==> src/rtl/cdb_arb_if.sv <==
// CDB arbiter bundle: FU requests with branch masks, mispredict squash inputs,
// and the per-FU grants / per-port mux selects returned to the CDB.
interface cdb_arb_if #(
  parameter int unsigned NUM_REQ = 4,
  parameter int unsigned CDB_SZ  = 2,
  parameter int unsigned B_MASK  = 4
);
  localparam int unsigned IDX_W = $clog2(NUM_REQ);

  logic [NUM_REQ-1:0]             req;
  logic [NUM_REQ-1:0][B_MASK-1:0] req_bm;
  logic [B_MASK-1:0]              b_mm_resolve;
  logic                           b_mm_mispred;
  logic [NUM_REQ-1:0]             gnt;
  logic [CDB_SZ-1:0]              port_valid;
  logic [CDB_SZ-1:0][IDX_W-1:0]   port_sel;
  logic [IDX_W-1:0]               rr_ptr;

  modport master (
    output req, req_bm, b_mm_resolve, b_mm_mispred,
    input  gnt, port_valid, port_sel, rr_ptr
  );

  modport slave (
    input  req, req_bm, b_mm_resolve, b_mm_mispred,
    output gnt, port_valid, port_sel, rr_ptr
  );
endinterface

==> src/rtl/cdb_arbiter.sv <==
// Round-robin CDB arbiter: grants up to CDB_SZ FUs per cycle combinationally and
// maps the k-th grant in scan order onto CDB port k; mispredicted work is squashed.
module cdb_arbiter #(
  parameter int unsigned NUM_REQ = 4,
  parameter int unsigned CDB_SZ  = 2,
  parameter int unsigned B_MASK  = 4
) (
  input logic        clock,
  input logic        reset,
  cdb_arb_if.slave   bus
);
  localparam int unsigned IDX_W = $clog2(NUM_REQ);

  logic [IDX_W-1:0]             rr_q;
  logic [IDX_W-1:0]             rr_d;
  logic [NUM_REQ-1:0]           squash;
  logic [NUM_REQ-1:0]           elig;
  logic [NUM_REQ-1:0]           gnt;
  logic [CDB_SZ-1:0]            port_valid;
  logic [CDB_SZ-1:0][IDX_W-1:0] port_sel;

  always_comb begin
    squash = '0;
    for (int unsigned i = 0; i < NUM_REQ; i++) begin
      squash[i] = bus.b_mm_mispred & (|(bus.req_bm[i] & bus.b_mm_resolve));
    end
    elig = bus.req & ~squash;
  end

  // Scan from rr_q upward with wrap; every output is defaulted so req=0 yields no X.
  always_comb begin
    logic [IDX_W-1:0] idx;
    int unsigned      cnt;
    gnt        = '0;
    port_valid = '0;
    port_sel   = '0;
    rr_d       = rr_q;
    idx        = '0;
    cnt        = 0;
    if (!reset) begin
      for (int unsigned k = 0; k < NUM_REQ; k++) begin
        idx = IDX_W'((32'(rr_q) + k) % NUM_REQ);
        if (elig[idx] && (cnt < CDB_SZ)) begin
          gnt[idx] = 1'b1;
          for (int unsigned p = 0; p < CDB_SZ; p++) begin
            if (cnt == p) begin
              port_valid[p] = 1'b1;
              port_sel[p]   = idx;
            end
          end
          rr_d = ((32'(idx) + 1) == NUM_REQ) ? '0 : IDX_W'(32'(idx) + 1);
          cnt  = cnt + 1;
        end
      end
    end
  end

  // rr_d already holds rr_q when nothing is granted.
  always_ff @(posedge clock) begin
    if (reset) begin
      rr_q <= '0;
    end else begin
      rr_q <= rr_d;
    end
  end

  assign bus.gnt        = gnt;
  assign bus.port_valid = port_valid;
  assign bus.port_sel   = port_sel;
  assign bus.rr_ptr     = rr_q;
endmodule
==> src/flat_wrapper.sv <==
// flat-port wrapper written by rule: the top's interface ports become plain ports
module cdb_arbiter_flat 
#(
  parameter int unsigned NUM_REQ = 4,
  parameter int unsigned CDB_SZ  = 2,
  parameter int unsigned B_MASK  = 4
)
  (clock, reset, bus_req, bus_req_bm, bus_b_mm_resolve, bus_b_mm_mispred, bus_gnt, bus_port_valid, bus_port_sel, bus_rr_ptr);
  cdb_arb_if #(.NUM_REQ(NUM_REQ), .CDB_SZ(CDB_SZ), .B_MASK(B_MASK)) bus_i ();
  input logic clock;
  input logic reset;
  input wire logic [$bits(bus_i.req)-1:0] bus_req;
  input wire logic [$bits(bus_i.req_bm)-1:0] bus_req_bm;
  input wire logic [$bits(bus_i.b_mm_resolve)-1:0] bus_b_mm_resolve;
  input wire logic [$bits(bus_i.b_mm_mispred)-1:0] bus_b_mm_mispred;
  output wire logic [$bits(bus_i.gnt)-1:0] bus_gnt;
  output wire logic [$bits(bus_i.port_valid)-1:0] bus_port_valid;
  output wire logic [$bits(bus_i.port_sel)-1:0] bus_port_sel;
  output wire logic [$bits(bus_i.rr_ptr)-1:0] bus_rr_ptr;
  assign bus_i.req = bus_req;
  assign bus_i.req_bm = bus_req_bm;
  assign bus_i.b_mm_resolve = bus_b_mm_resolve;
  assign bus_i.b_mm_mispred = bus_b_mm_mispred;
  assign bus_gnt = bus_i.gnt;
  assign bus_port_valid = bus_i.port_valid;
  assign bus_port_sel = bus_i.port_sel;
  assign bus_rr_ptr = bus_i.rr_ptr;
  cdb_arbiter #(.NUM_REQ(NUM_REQ), .CDB_SZ(CDB_SZ), .B_MASK(B_MASK)) u_core (.clock(clock), .reset(reset), .bus(bus_i));
endmodule
==> config.mk <==
export PLATFORM = ihp-sg13g2
export DESIGN_NAME = cdb_arbiter_flat
export DESIGN_NICKNAME = d
export VERILOG_FILES = /design/src/rtl/cdb_arb_if.sv /design/src/rtl/cdb_arbiter.sv /design/src/flat_wrapper.sv
export SDC_FILE = /design/constraint.sdc
export NUM_CORES = 1
export LEC_CHECK = 0
export ABC_AREA = 1
export ABC_CLOCK_PERIOD_IN_PS = 1600
export BUFFER_PORTS_ARGS = -buffer_cell sg13g2_buf_2
export CELL_PAD_IN_SITES_DETAIL_PLACEMENT = 0
export CELL_PAD_IN_SITES_GLOBAL_PLACEMENT = 1
export CORE_MARGIN = 20
export CORE_UTILIZATION = 33
export DETAILED_ROUTE_END_ITERATION = 16
export GPL_TIMING_DRIVEN = 1
export PLACE_DENSITY = 0.84
export SLEW_MARGIN = 20
export SYNTH_ARGS = -nofsm -noshare
export SYNTH_HDL_FRONTEND = slang
export SYNTH_SLANG_ARGS = --single-unit
==> constraint.sdc <==
create_clock -name clock -period 1.6 [get_ports clock]
set_clock_uncertainty 0.2 [all_clocks]
set_input_delay 0.08 -clock clock [delete_from_list [all_inputs] [get_ports clock]]
set_output_delay 0.08 -clock clock [all_outputs]
set_load 0.02 [all_outputs]
==> results of run 1 <==
## cell type report
type / count / area share [%]
inverters: 18 / 5.95
multi-input cells: 126 / 51.2
flip-flops and latches: 2 / 4.63
repair buffers: 88 / 36.3
tie cells: 2 / 0.661
clock buffers: 3 / 1.24
## through the flow
step                      power (W)  utilization [%]  hold slack, ns  TNS (ns)
final                       0.00166             57.3           0.164     -1.59
after global placement      0.00114             45.5           0.167  -0.00677
after detailed placement    0.00114             45.5           0.169    -0.161
after CTS                   0.00144             53.3           0.168    -0.134
after floorplan            0.000850                -        -0.00362         0
after global routing        0.00180             57.3           0.185     -2.93
## path summary, 6_finish.rpt
path | start | to | slack [ns] | depth (start not counted)
max | u_core.bus.rr_ptr[0] | bus_gnt[0] | -0.21 | 13
min reg2reg | u_core.bus.rr_ptr[1] | u_core.bus.rr_ptr[1] | 0.40 | 5
min | reset | bus_port_valid[1] | 0.16 | 3
max reg2reg | u_core.bus.rr_ptr[0] | u_core.bus.rr_ptr[1] | -0.09 | 15
## synthesized netlist by cell type (all sizes together)
cell type   n  area, µm²
o21ai       3       27.2
nor2b       3       27.2
nand4       1       10.9
a22oi       5       54.2
a21oi      14        138
nor3        1       9.07
dfrbpq      2       98.0
tiehi       1       7.26
nand2b      3       27.2
nand3      12        109
inv        18        125
nand2      65        504
a21o        1       12.7
nor2       18        152
buf         3       39.9
## metal layers
| metal | track usage, % | up-vias |
|---|---|---|
| Metal5 | 0 | - |
| Metal4 | 0 | 0 |
| Metal3 | 7.23 | 61 |
| Metal2 | 17.8 | 564 |
| Metal1 | - | 654 |
## logic make-up (layout without fill, tap and decap cells)
logic type / Yosys count / in the layout / share of synthesized area [%]
flops: 2 / 2 / 7.30
other cells: 1 / 2 / 0.541
buf+inv: 21 / 109 / 12.3
simple gates: 103 / 103 / 62.6
compound gates: 23 / 23 / 17.3
## worst reg2reg max path, delay by kind of cell, from the launching register on
family	cells	stage delay, ns
DFF	1	0.21
buffers and inverters	4	0.34
and+or+nand+nor	11	0.79
## power by group through the flow
stage	registers [W]	clock network, W	logic [W]
after floorplan	0.000123	0	0.000727
after global placement	0.000124	0	0.00101
after detailed placement	0.000125	0	0.00101
after CTS	0.000126	0.0000552	0.00125
after global routing	0.000133	0.0000575	0.00161
final	0.000130	0.0000546	0.00148
## what timing repair did
| item | in CTS | in global routing |
|---|---|---|
| hold endpoints to repair | 0 | 0 |
| endpoints found under the setup margin | 12 | 12 |
| cloned | 0 | 0 |
| resized for setup | 11 | 17 |
| pin swaps | 10 | 17 |
| setup buffers | 27 | 14 |
| hold buffers | 0 | 0 |
==> impl_metrics.json, run 1 <==
{
  "fin_crit_sh_pct": 113,
  "place_ws_ns": -0.0395,
  "status": "finished with violations",
  "grt_max_degree": 9,
  "wl_per_cell_um": 20.1,
  "switching_share_pct": 52.6,
  "max_freq_ghz": 0.551,
  "crit_path_max_incr_delay_ns": 0.21,
  "ff_latch_area_um2": 102,
  "final_common_cell": "nand2_1",
  "multi_input_area_mm2": 0.00112,
  "antenna_found_initial": 0,
  "crit_family": "simple AND/OR/NAND/NOR gates",
  "violations": "negative setup slack",
  "design_area_mm2": 0.00220,
  "via_per_inst": 5.35,
  "dr.pass1.iters": 4,
  "power_frac_comb_pct": 88.9,
  "taps": 0,
  "drt-initial-drc-count": 76,
  "cts.sinks": 2,
  "max_cap_violations": 0,
  "ys_types": 23,
  "final_nets": 268,
  "finalMaxSlewViolations": 0,
  "finalCriticalPeriod_ns": 1.81,
  "clk_latency_ns": 0.13,
  "die_y_um": 104,
  "placed_cells": 198,
  "yosys_warnings": 1,
  "most-common-layout-cells": "nand2_1 (50), buf_2 (45), buf_1 (41)",
  "io_buffers": 38,
  "ios": 39,
  "final_antenna_net_count": 0,
  "synthesis.area_mm2": 0.00134,
  "die_area_mm2": 0.0108,
  "syn_inst": 150,
  "diodes": 0,
  "metal3_length_um": 1550,
  "worst_pin_slew_ns": 0.183,
  "crit_chain": "inv_4, nor2_2, nor2_2, buf_1, nand3_1, nand2_2, nand2_2, nand2_2, nand3_1, inv_2, nand2_2, a21oi_2, buf_2",
  "wl_metal2_um": 2780,
  "nFillCells": 222,
  "seqPwrFrac_pct": 7.8,
  "layout-drive-gt1-share_pct": 37.2,
  "wirelength_um": 4800,
  "grt_use_total_pct": 5.88,
  "cts.htree.levels": 1,
  "clk_pin_slew_worst_paths_ns": 0.02,
  "p_leak_nw": 118,
  "path_buf_inv": 4,
  "cts_root_buffer": "buf_2",
  "ys_ff_latch": 2,
  "vias": 1279,
  "avgSynthCellArea_um2": 8.95,
  "clockPowerShare_pct": 3.3,
  "grt_pass1_vias": 1184,
  "largest_reg_flops": 2,
  "crit_top_cell": "nand2_2",
  "row_count": 16,
  "setup-violations-final": 12,
  "grt_pass1_wl_um": 7160,
  "final_cells": 239,
  "start_kind": "flip-flop",
  "cp_slowest_cell": "dfrbpq_2",
  "drv_fanout": 0,
  "die_w_um": 104,
  "crit_path_max_fanout": 4,
  "p_per_area_mw_per_mm2": 757,
  "cp.required_ns": 1.32,
  "drc": 0,
  "p_int_w": 0.000788,
  "cts_made_buffers": 3,
  "critPathCaptureType": "output pin",
  "wl_metal4_um": 461,
  "dpl.hpwl_um": 3370,
  "setup_ws_ns": -0.215,
  "holdCritPathClass": "input port to output pin",
  "core-area_mm2": 0.00383,
  "grt_overflow": 0,
  "gp_congestion": 0.495,
  "ir_drop_mv": 9.80,
  "rsz0062_at_grt": "true",
  "switching_power_w": 0.000874,
  "slew_headroom_pct": 92.7,
  "path_class": "flip-flop to output pin",
  "place_area_mm2": 0.00174,
  "critPathArrivalTime_ns": 1.53,
  "start_util_pct": 35.0,
  "synth_seq_area_share_pct": 7.30,
  "cts_buffer_depth": 2,
  "cts_tree": "built",
  "final_hold_viol_count": 0,
  "syn_to_final_growth_pct": 63.5,
  "routed.top_layer": "Metal4"
}
(Power assumes the default switching activity.)
==> run 2: changes to the inputs <==
--- a/config.mk
+++ b/config.mk
@@ -6,15 +6,16 @@
 export NUM_CORES = 1
 export LEC_CHECK = 0
 export ABC_AREA = 1
-export ABC_CLOCK_PERIOD_IN_PS = 1600
+export ABC_CLOCK_PERIOD_IN_PS = 1500
 export BUFFER_PORTS_ARGS = -buffer_cell sg13g2_buf_2
 export CELL_PAD_IN_SITES_DETAIL_PLACEMENT = 0
 export CELL_PAD_IN_SITES_GLOBAL_PLACEMENT = 1
 export CORE_MARGIN = 20
-export CORE_UTILIZATION = 33
+export CORE_UTILIZATION = 30
 export DETAILED_ROUTE_END_ITERATION = 16
 export GPL_TIMING_DRIVEN = 1
-export PLACE_DENSITY = 0.84
+export HOLD_SLACK_MARGIN = 0.12
+export PLACE_DENSITY = 0.8
 export SLEW_MARGIN = 20
 export SYNTH_ARGS = -nofsm -noshare
 export SYNTH_HDL_FRONTEND = slang
==> constraint.sdc (replaced) <==
create_clock -name clock -period 1.5 [get_ports clock]
set_clock_uncertainty 0.2 [all_clocks]
set_input_delay 0.075 -clock clock [delete_from_list [all_inputs] [get_ports clock]]
set_output_delay 0.075 -clock clock [all_outputs]
set_load 0.02 [all_outputs]
==> run 2 against run 1 <==
Against the previous run: the flow still finishes with violations (negative setup slack); clock-buffer cell count rose by 1; combinational power up 4%; worst hold slack worse by 0.010 ns; clock power is 21% higher; power grew 4.8%; utilization fell by 2.8 points; cell count is 1.7% lower; sequential cell count unchanged; setup slack improved by 0.069 ns; sequential share of layout area is essentially flat; sequential power grew 3%; via count shrank 6.0%; critical path type unchanged.
==> impl_metrics.json, run 2 (synthesized netlist as in run 1, its figures left out) <==
{
  "taps": 0,
  "seqPwrFrac_pct": 7.7,
  "ff_latch_area_um2": 102,
  "fin_crit_sh_pct": 110,
  "metal3_length_um": 1600,
  "wl_metal4_um": 141,
  "grt_pass1_vias": 1225,
  "drt-initial-drc-count": 55,
  "grt_pass1_wl_um": 7450,
  "cts_tree": "built",
  "clk_latency_ns": 0.13,
  "ios": 39,
  "die_area_mm2": 0.0114,
  "drv_fanout": 0,
  "gp_congestion": 0.500,
  "setup_ws_ns": -0.146,
  "finalMaxSlewViolations": 0,
  "critPathLaunch": "u_core.bus.rr_ptr[0]",
  "final_common_cell": "nand2_1",
  "start_util_pct": 33.3,
  "switching_power_w": 0.000909,
  "die_y_um": 107,
  "max_cap_violations": 0,
  "wirelength_um": 4620,
  "path_class": "flip-flop to output pin",
  "rsz0062_at_grt": "true",
  "p_int_w": 0.000834,
  "min_from": "reset",
  "critPathCaptureType": "output pin",
  "multi_input_area_mm2": 0.00114,
  "power_frac_comb_pct": 88.6,
  "dr.pass1.iters": 4,
  "diodes": 0,
  "core-area_mm2": 0.00404,
  "most-common-layout-cells": "nand2_1 (46), buf_2 (40), buf_1 (40)",
  "nFillCells": 267,
  "clk_pin_slew_worst_paths_ns": 0.03,
  "placed_cells": 210,
  "worst_pin_slew_ns": 0.204,
  "p_per_area_mw_per_mm2": 793,
  "final_hold_viol_count": 0,
  "dpl.hpwl_um": 3650,
  "wl_per_cell_um": 19.7,
  "finalCoreUtilization_pct": 54.5,
  "violations": "negative setup slack",
  "setup-violations-final": 12,
  "row_count": 16,
  "largest_reg_flops": 2,
  "drc": 0,
  "max_freq_ghz": 0.607,
  "final_cells": 235,
  "switching_share_pct": 52.2,
  "slew_headroom_pct": 91.9,
  "cts_made_buffers": 3,
  "final_antenna_net_count": 0,
  "io_buffers": 38,
  "cts_root_buffer": "buf_2",
  "holdCritPathClass": "input port to output pin",
  "cts_buffer_depth": 2,
  "wl_metal2_um": 2890,
  "critPathArrivalTime_ns": 1.37,
  "antenna_found_initial": 0,
  "start_kind": "flip-flop",
  "via_per_inst": 5.11,
  "power_w": 0.00174,
  "syn_to_final_growth_pct": 63.6,
  "ir_drop_mv": 12.0,
  "layout-drive-gt1-share_pct": 38.7,
  "status": "finished with violations",
  "final_nets": 263,
  "vias": 1202,
  "p_leak_nw": 125,
  "cp.required_ns": 1.22,
  "cts.sinks": 2,
  "grt_overflow": 0,
  "clockPowerShare_pct": 3.8,
  "grt_use_total_pct": 5.97,
  "finalCriticalPeriod_ns": 1.65,
  "cts.htree.levels": 1,
  "timing.rr.start": "u_core.bus.rr_ptr[0]",
  "grt_max_degree": 9,
  "die_w_um": 107,
  "crit_path_max_fanout": 4,
  "hold_buffers": 0
}
run 2: worst paths after layout:
| path | cells past startpoint | end | slack, ns |
|---|---|---|---|
| max reg2reg | 13 | u_core.bus.rr_ptr[1] | -0.12 |
| max | 13 | bus_port_valid[1] | -0.15 |
| min | 3 | bus_port_sel[3] | 0.15 |
| min reg2reg | 5 | u_core.bus.rr_ptr[1] | 0.35 |
run 2: area by class of cell:
cell class / instances / area share [%]
flip-flops and latches: 2 / 4.62
multi-input cells: 126 / 51.9
repair buffers: 83 / 35.3
tie cells: 2 / 0.661
clock buffers: 4 / 1.57
inverters: 18 / 6.03
run 2: what timing repair did:
item	4_1_cts	5_1_grt
setup endpoints to repair	12	12
gates resized for setup	19	4
pin swaps	9	11
setup buffers	18	4
run 2: through the flow:
stage	instance area [µm²]	hold WS [ns]	setup slack [ns]	setup TNS, ns
after detailed placement	1880	0.162	-0.120	-0.657
after global placement	1880	0.163	-0.0749	-0.325
after floorplan	1380	-0.00862	0.00810	0
after global routing	2200	0.167	-0.262	-2.85
after CTS	2140	0.156	-0.0926	-0.786
final	2200	0.154	-0.146	-1.36
run 2: power by group through the flow:
stage | Clock [W] | Sequential (W) | Combinational [W]
after CTS | 0.0000669 | 0.000133 | 0.00143
after global routing | 0.0000754 | 0.000134 | 0.00170
after global placement | 0 | 0.000129 | 0.00120
after floorplan | 0 | 0.000133 | 0.000802
after detailed placement | 0 | 0.000129 | 0.00121
final | 0.0000659 | 0.000134 | 0.00154
run 2: layer usage:
layer | part of all wire [%] | vias up | global-route usage [%]
Metal3 | 35 | 33 | 7.44
Metal5 | 0 | - | 0
Metal1 | - | 641 | -
Metal4 | 3.0 | 0 | 0.130
Metal2 | 62 | 528 | 17.7
run 2: critical path, stage by stage (launching register included):
cell and delay (ns):
dfrbpq_2 0.21, inv_4 0.04, nor2_2 0.06, nor2_2 0.07, inv_4 0.03, nand3_1 0.11, nand2_2 0.10, inv_2 0.07
nand2_2 0.06, nand3_1 0.13, inv_2 0.10, nand2_2 0.09, a21oi_2 0.06, buf_2 0.10
==> run 3: changes to the inputs <==
--- a/config.mk
+++ b/config.mk
@@ -16,7 +16,8 @@
 export GPL_TIMING_DRIVEN = 1
 export HOLD_SLACK_MARGIN = 0.12
 export PLACE_DENSITY = 0.8
-export SLEW_MARGIN = 20
+export SETUP_SLACK_MARGIN = 0.5
+export SKIP_CTS_REPAIR_TIMING = 1
 export SYNTH_ARGS = -nofsm -noshare
 export SYNTH_HDL_FRONTEND = slang
 export SYNTH_SLANG_ARGS = --single-unit
==> run 3 against run 2 <==
Against the previous run: the flow still finishes with violations (negative setup slack); non-clock buffer count fell by 5; cell count fell by 2.6%; maximum frequency fell by 2.0%; critical path depth fell by 2; setup slack got worse by 0.033 ns; die area did not move; critical path type unchanged; critical endpoint unchanged; largest power group unchanged.
==> impl_metrics.json, run 3 (synthesized netlist as in run 1, its figures left out) <==
{
  "cts.sinks": 2,
  "switching_power_w": 0.000877,
  "cts.htree.levels": 1,
  "switching_share_pct": 52.1,
  "crit_path_max_incr_delay_ns": 0.22,
  "grt_max_degree": 9,
  "p_per_area_mw_per_mm2": 779,
  "grt_use_metal4_pct": 0,
  "cp_slowest_cell": "dfrbpq_2",
  "p_leak_nw": 126,
  "worst_pin_slew_ns": 0.220,
  "ios": 39,
  "die_y_um": 107,
  "layout-drive-gt1-share_pct": 39.3,
  "design_area_mm2": 0.00216,
  "cts_made_buffers": 3,
  "max_freq_ghz": 0.596,
  "die_area_mm2": 0.0114,
  "drt-initial-drc-count": 42,
  "via_per_inst": 5.19,
  "finalSetupTns_ns": -1.28,
  "place_ws_ns": -0.0955,
  "fin_crit_sh_pct": 112,
  "final_hold_viol_count": 0,
  "vias": 1189,
  "cts_buffer_depth": 2,
  "final_common_cell": "nand2_1",
  "hold_slack_ns": 0.167,
  "finalCoreUtilization_pct": 53.5,
  "final_antenna_net_count": 0,
  "seqPwrFrac_pct": 8.1,
  "most-common-layout-cells": "nand2_1 (51), buf_2 (39), buf_1 (35)",
  "final_nets": 258,
  "start_util_pct": 33.3,
  "drc": 0,
  "top_usage_layer": "Metal2",
  "largest_reg_flops": 2,
  "grt_pass1_wl_um": 6700,
  "multi_input_area_mm2": 0.00115,
  "ff_latch_area_um2": 102,
  "gp_congestion": 0.490,
  "place_area_mm2": 0.00192,
  "power_frac_comb_pct": 88.5,
  "rrSetupSlack_ns": -0.07,
  "core-area_mm2": 0.00404,
  "grt_use_total_pct": 5.26,
  "holdCritPathClass": "input port to output pin",
  "wl_per_cell_um": 19.1,
  "clockPowerShare_pct": 3.4,
  "finalCriticalPeriod_ns": 1.68,
  "wirelength_um": 4380,
  "nFillCells": 282,
  "setup-violations-final": 12,
  "row_count": 16,
  "p_int_w": 0.000804,
  "dpl.hpwl_um": 3630,
  "io_buffers": 38,
  "violations": "negative setup slack",
  "grt_overflow": 0,
  "grt_pass1_vias": 1153,
  "clk_pin_slew_worst_paths_ns": 0.02,
  "diodes": 0,
  "max_cap_violations": 0,
  "rsz0062_at_grt": "true",
  "cp.required_ns": 1.22,
  "status": "finished with violations",
  "die_w_um": 107,
  "grt.metal3_usage_pct": 7.28,
  "cts_root_buffer": "buf_2",
  "cts_tree": "built",
  "dr.pass1.iters": 4,
  "critPathCaptureType": "output pin",
  "finalMaxSlewViolations": 0,
  "start_kind": "flip-flop",
  "path_class": "flip-flop to output pin",
  "clk_latency_ns": 0.13,
  "use_metal2_pct": 14.7,
  "drv_fanout": 0,
  "critPathArrivalTime_ns": 1.40,
  "ir_drop_mv": 15.2,
  "crit_path_max_fanout": 7,
  "slew_headroom_pct": 91.2,
  "antenna_found_initial": 0,
  "crit_chain": "inv_8, buf_1, nand3_1, o21ai_1, inv_2, nand2_2, nand3_1, inv_2, nand2_2, a21oi_2, buf_2",
  "syn_to_final_growth_pct": 60.8,
  "setup_ws_ns": -0.179,
  "taps": 0
}
## run 3: changes by cell type in the layout (fill, tap and decap cells not counted), moves of 2 or more
cell     before  now
buf_1        40   35
nor2b_1       3    1
a21oi_2       7    9
a21oi_1       7    5
nand2_2      19   14
nor2b_2       0    2
nand2_1      46   51
## run 3: final timing paths
check                                          start                   end  cells after the start
worst max-delay path            u_core.bus.rr_ptr[1]     bus_port_valid[1]                     11
worst min-delay path                           reset       bus_port_sel[3]                      3
worst max register to register  u_core.bus.rr_ptr[1]  u_core.bus.rr_ptr[0]                     12
worst min register to register  u_core.bus.rr_ptr[1]  u_core.bus.rr_ptr[1]                      5
## run 3: worst max-delay path: cells and delay by family (launching register included)
family          cells  cell delay [ns]
buf+inv             5             0.48
simple gates        4             0.39
flops               1             0.22
compound gates      2             0.18
## run 3: stage by stage
stage          instances  power (W)
2_1_floorplan        151   0.000960
3_3_place_gp         214    0.00137
3_5_place_dp         214    0.00138
4_1_cts              217    0.00144
5_1_grt              229    0.00183
6_report             229    0.00168
## run 3: cell type report
class / instances / area share [%]
clock buffers: 3 / 1.26
inverters: 18 / 6.05
multi-input cells: 126 / 53.2
flip-flops and latches: 2 / 4.71
tie cells: 2 / 0.672
repair buffers: 78 / 34.1
## run 3: power by group through the flow
| stage | sequential (W) | clock [W] | combinational, W |
|---|---|---|---|
| after CTS | 0.000134 | 0.0000570 | 0.00125 |
| after floorplan | 0.000135 | 0 | 0.000825 |
| after detailed placement | 0.000135 | 0 | 0.00124 |
| after global routing | 0.000138 | 0.0000611 | 0.00163 |
| final | 0.000136 | 0.0000564 | 0.00149 |
| after global placement | 0.000134 | 0 | 0.00123 |
## run 3: per-layer routing
layer / part of all wire, % / wire length [µm]
Metal4: 1.6 / 69
Metal2: 62 / 2730
Metal5: 0 / 0
Metal3: 36 / 1580
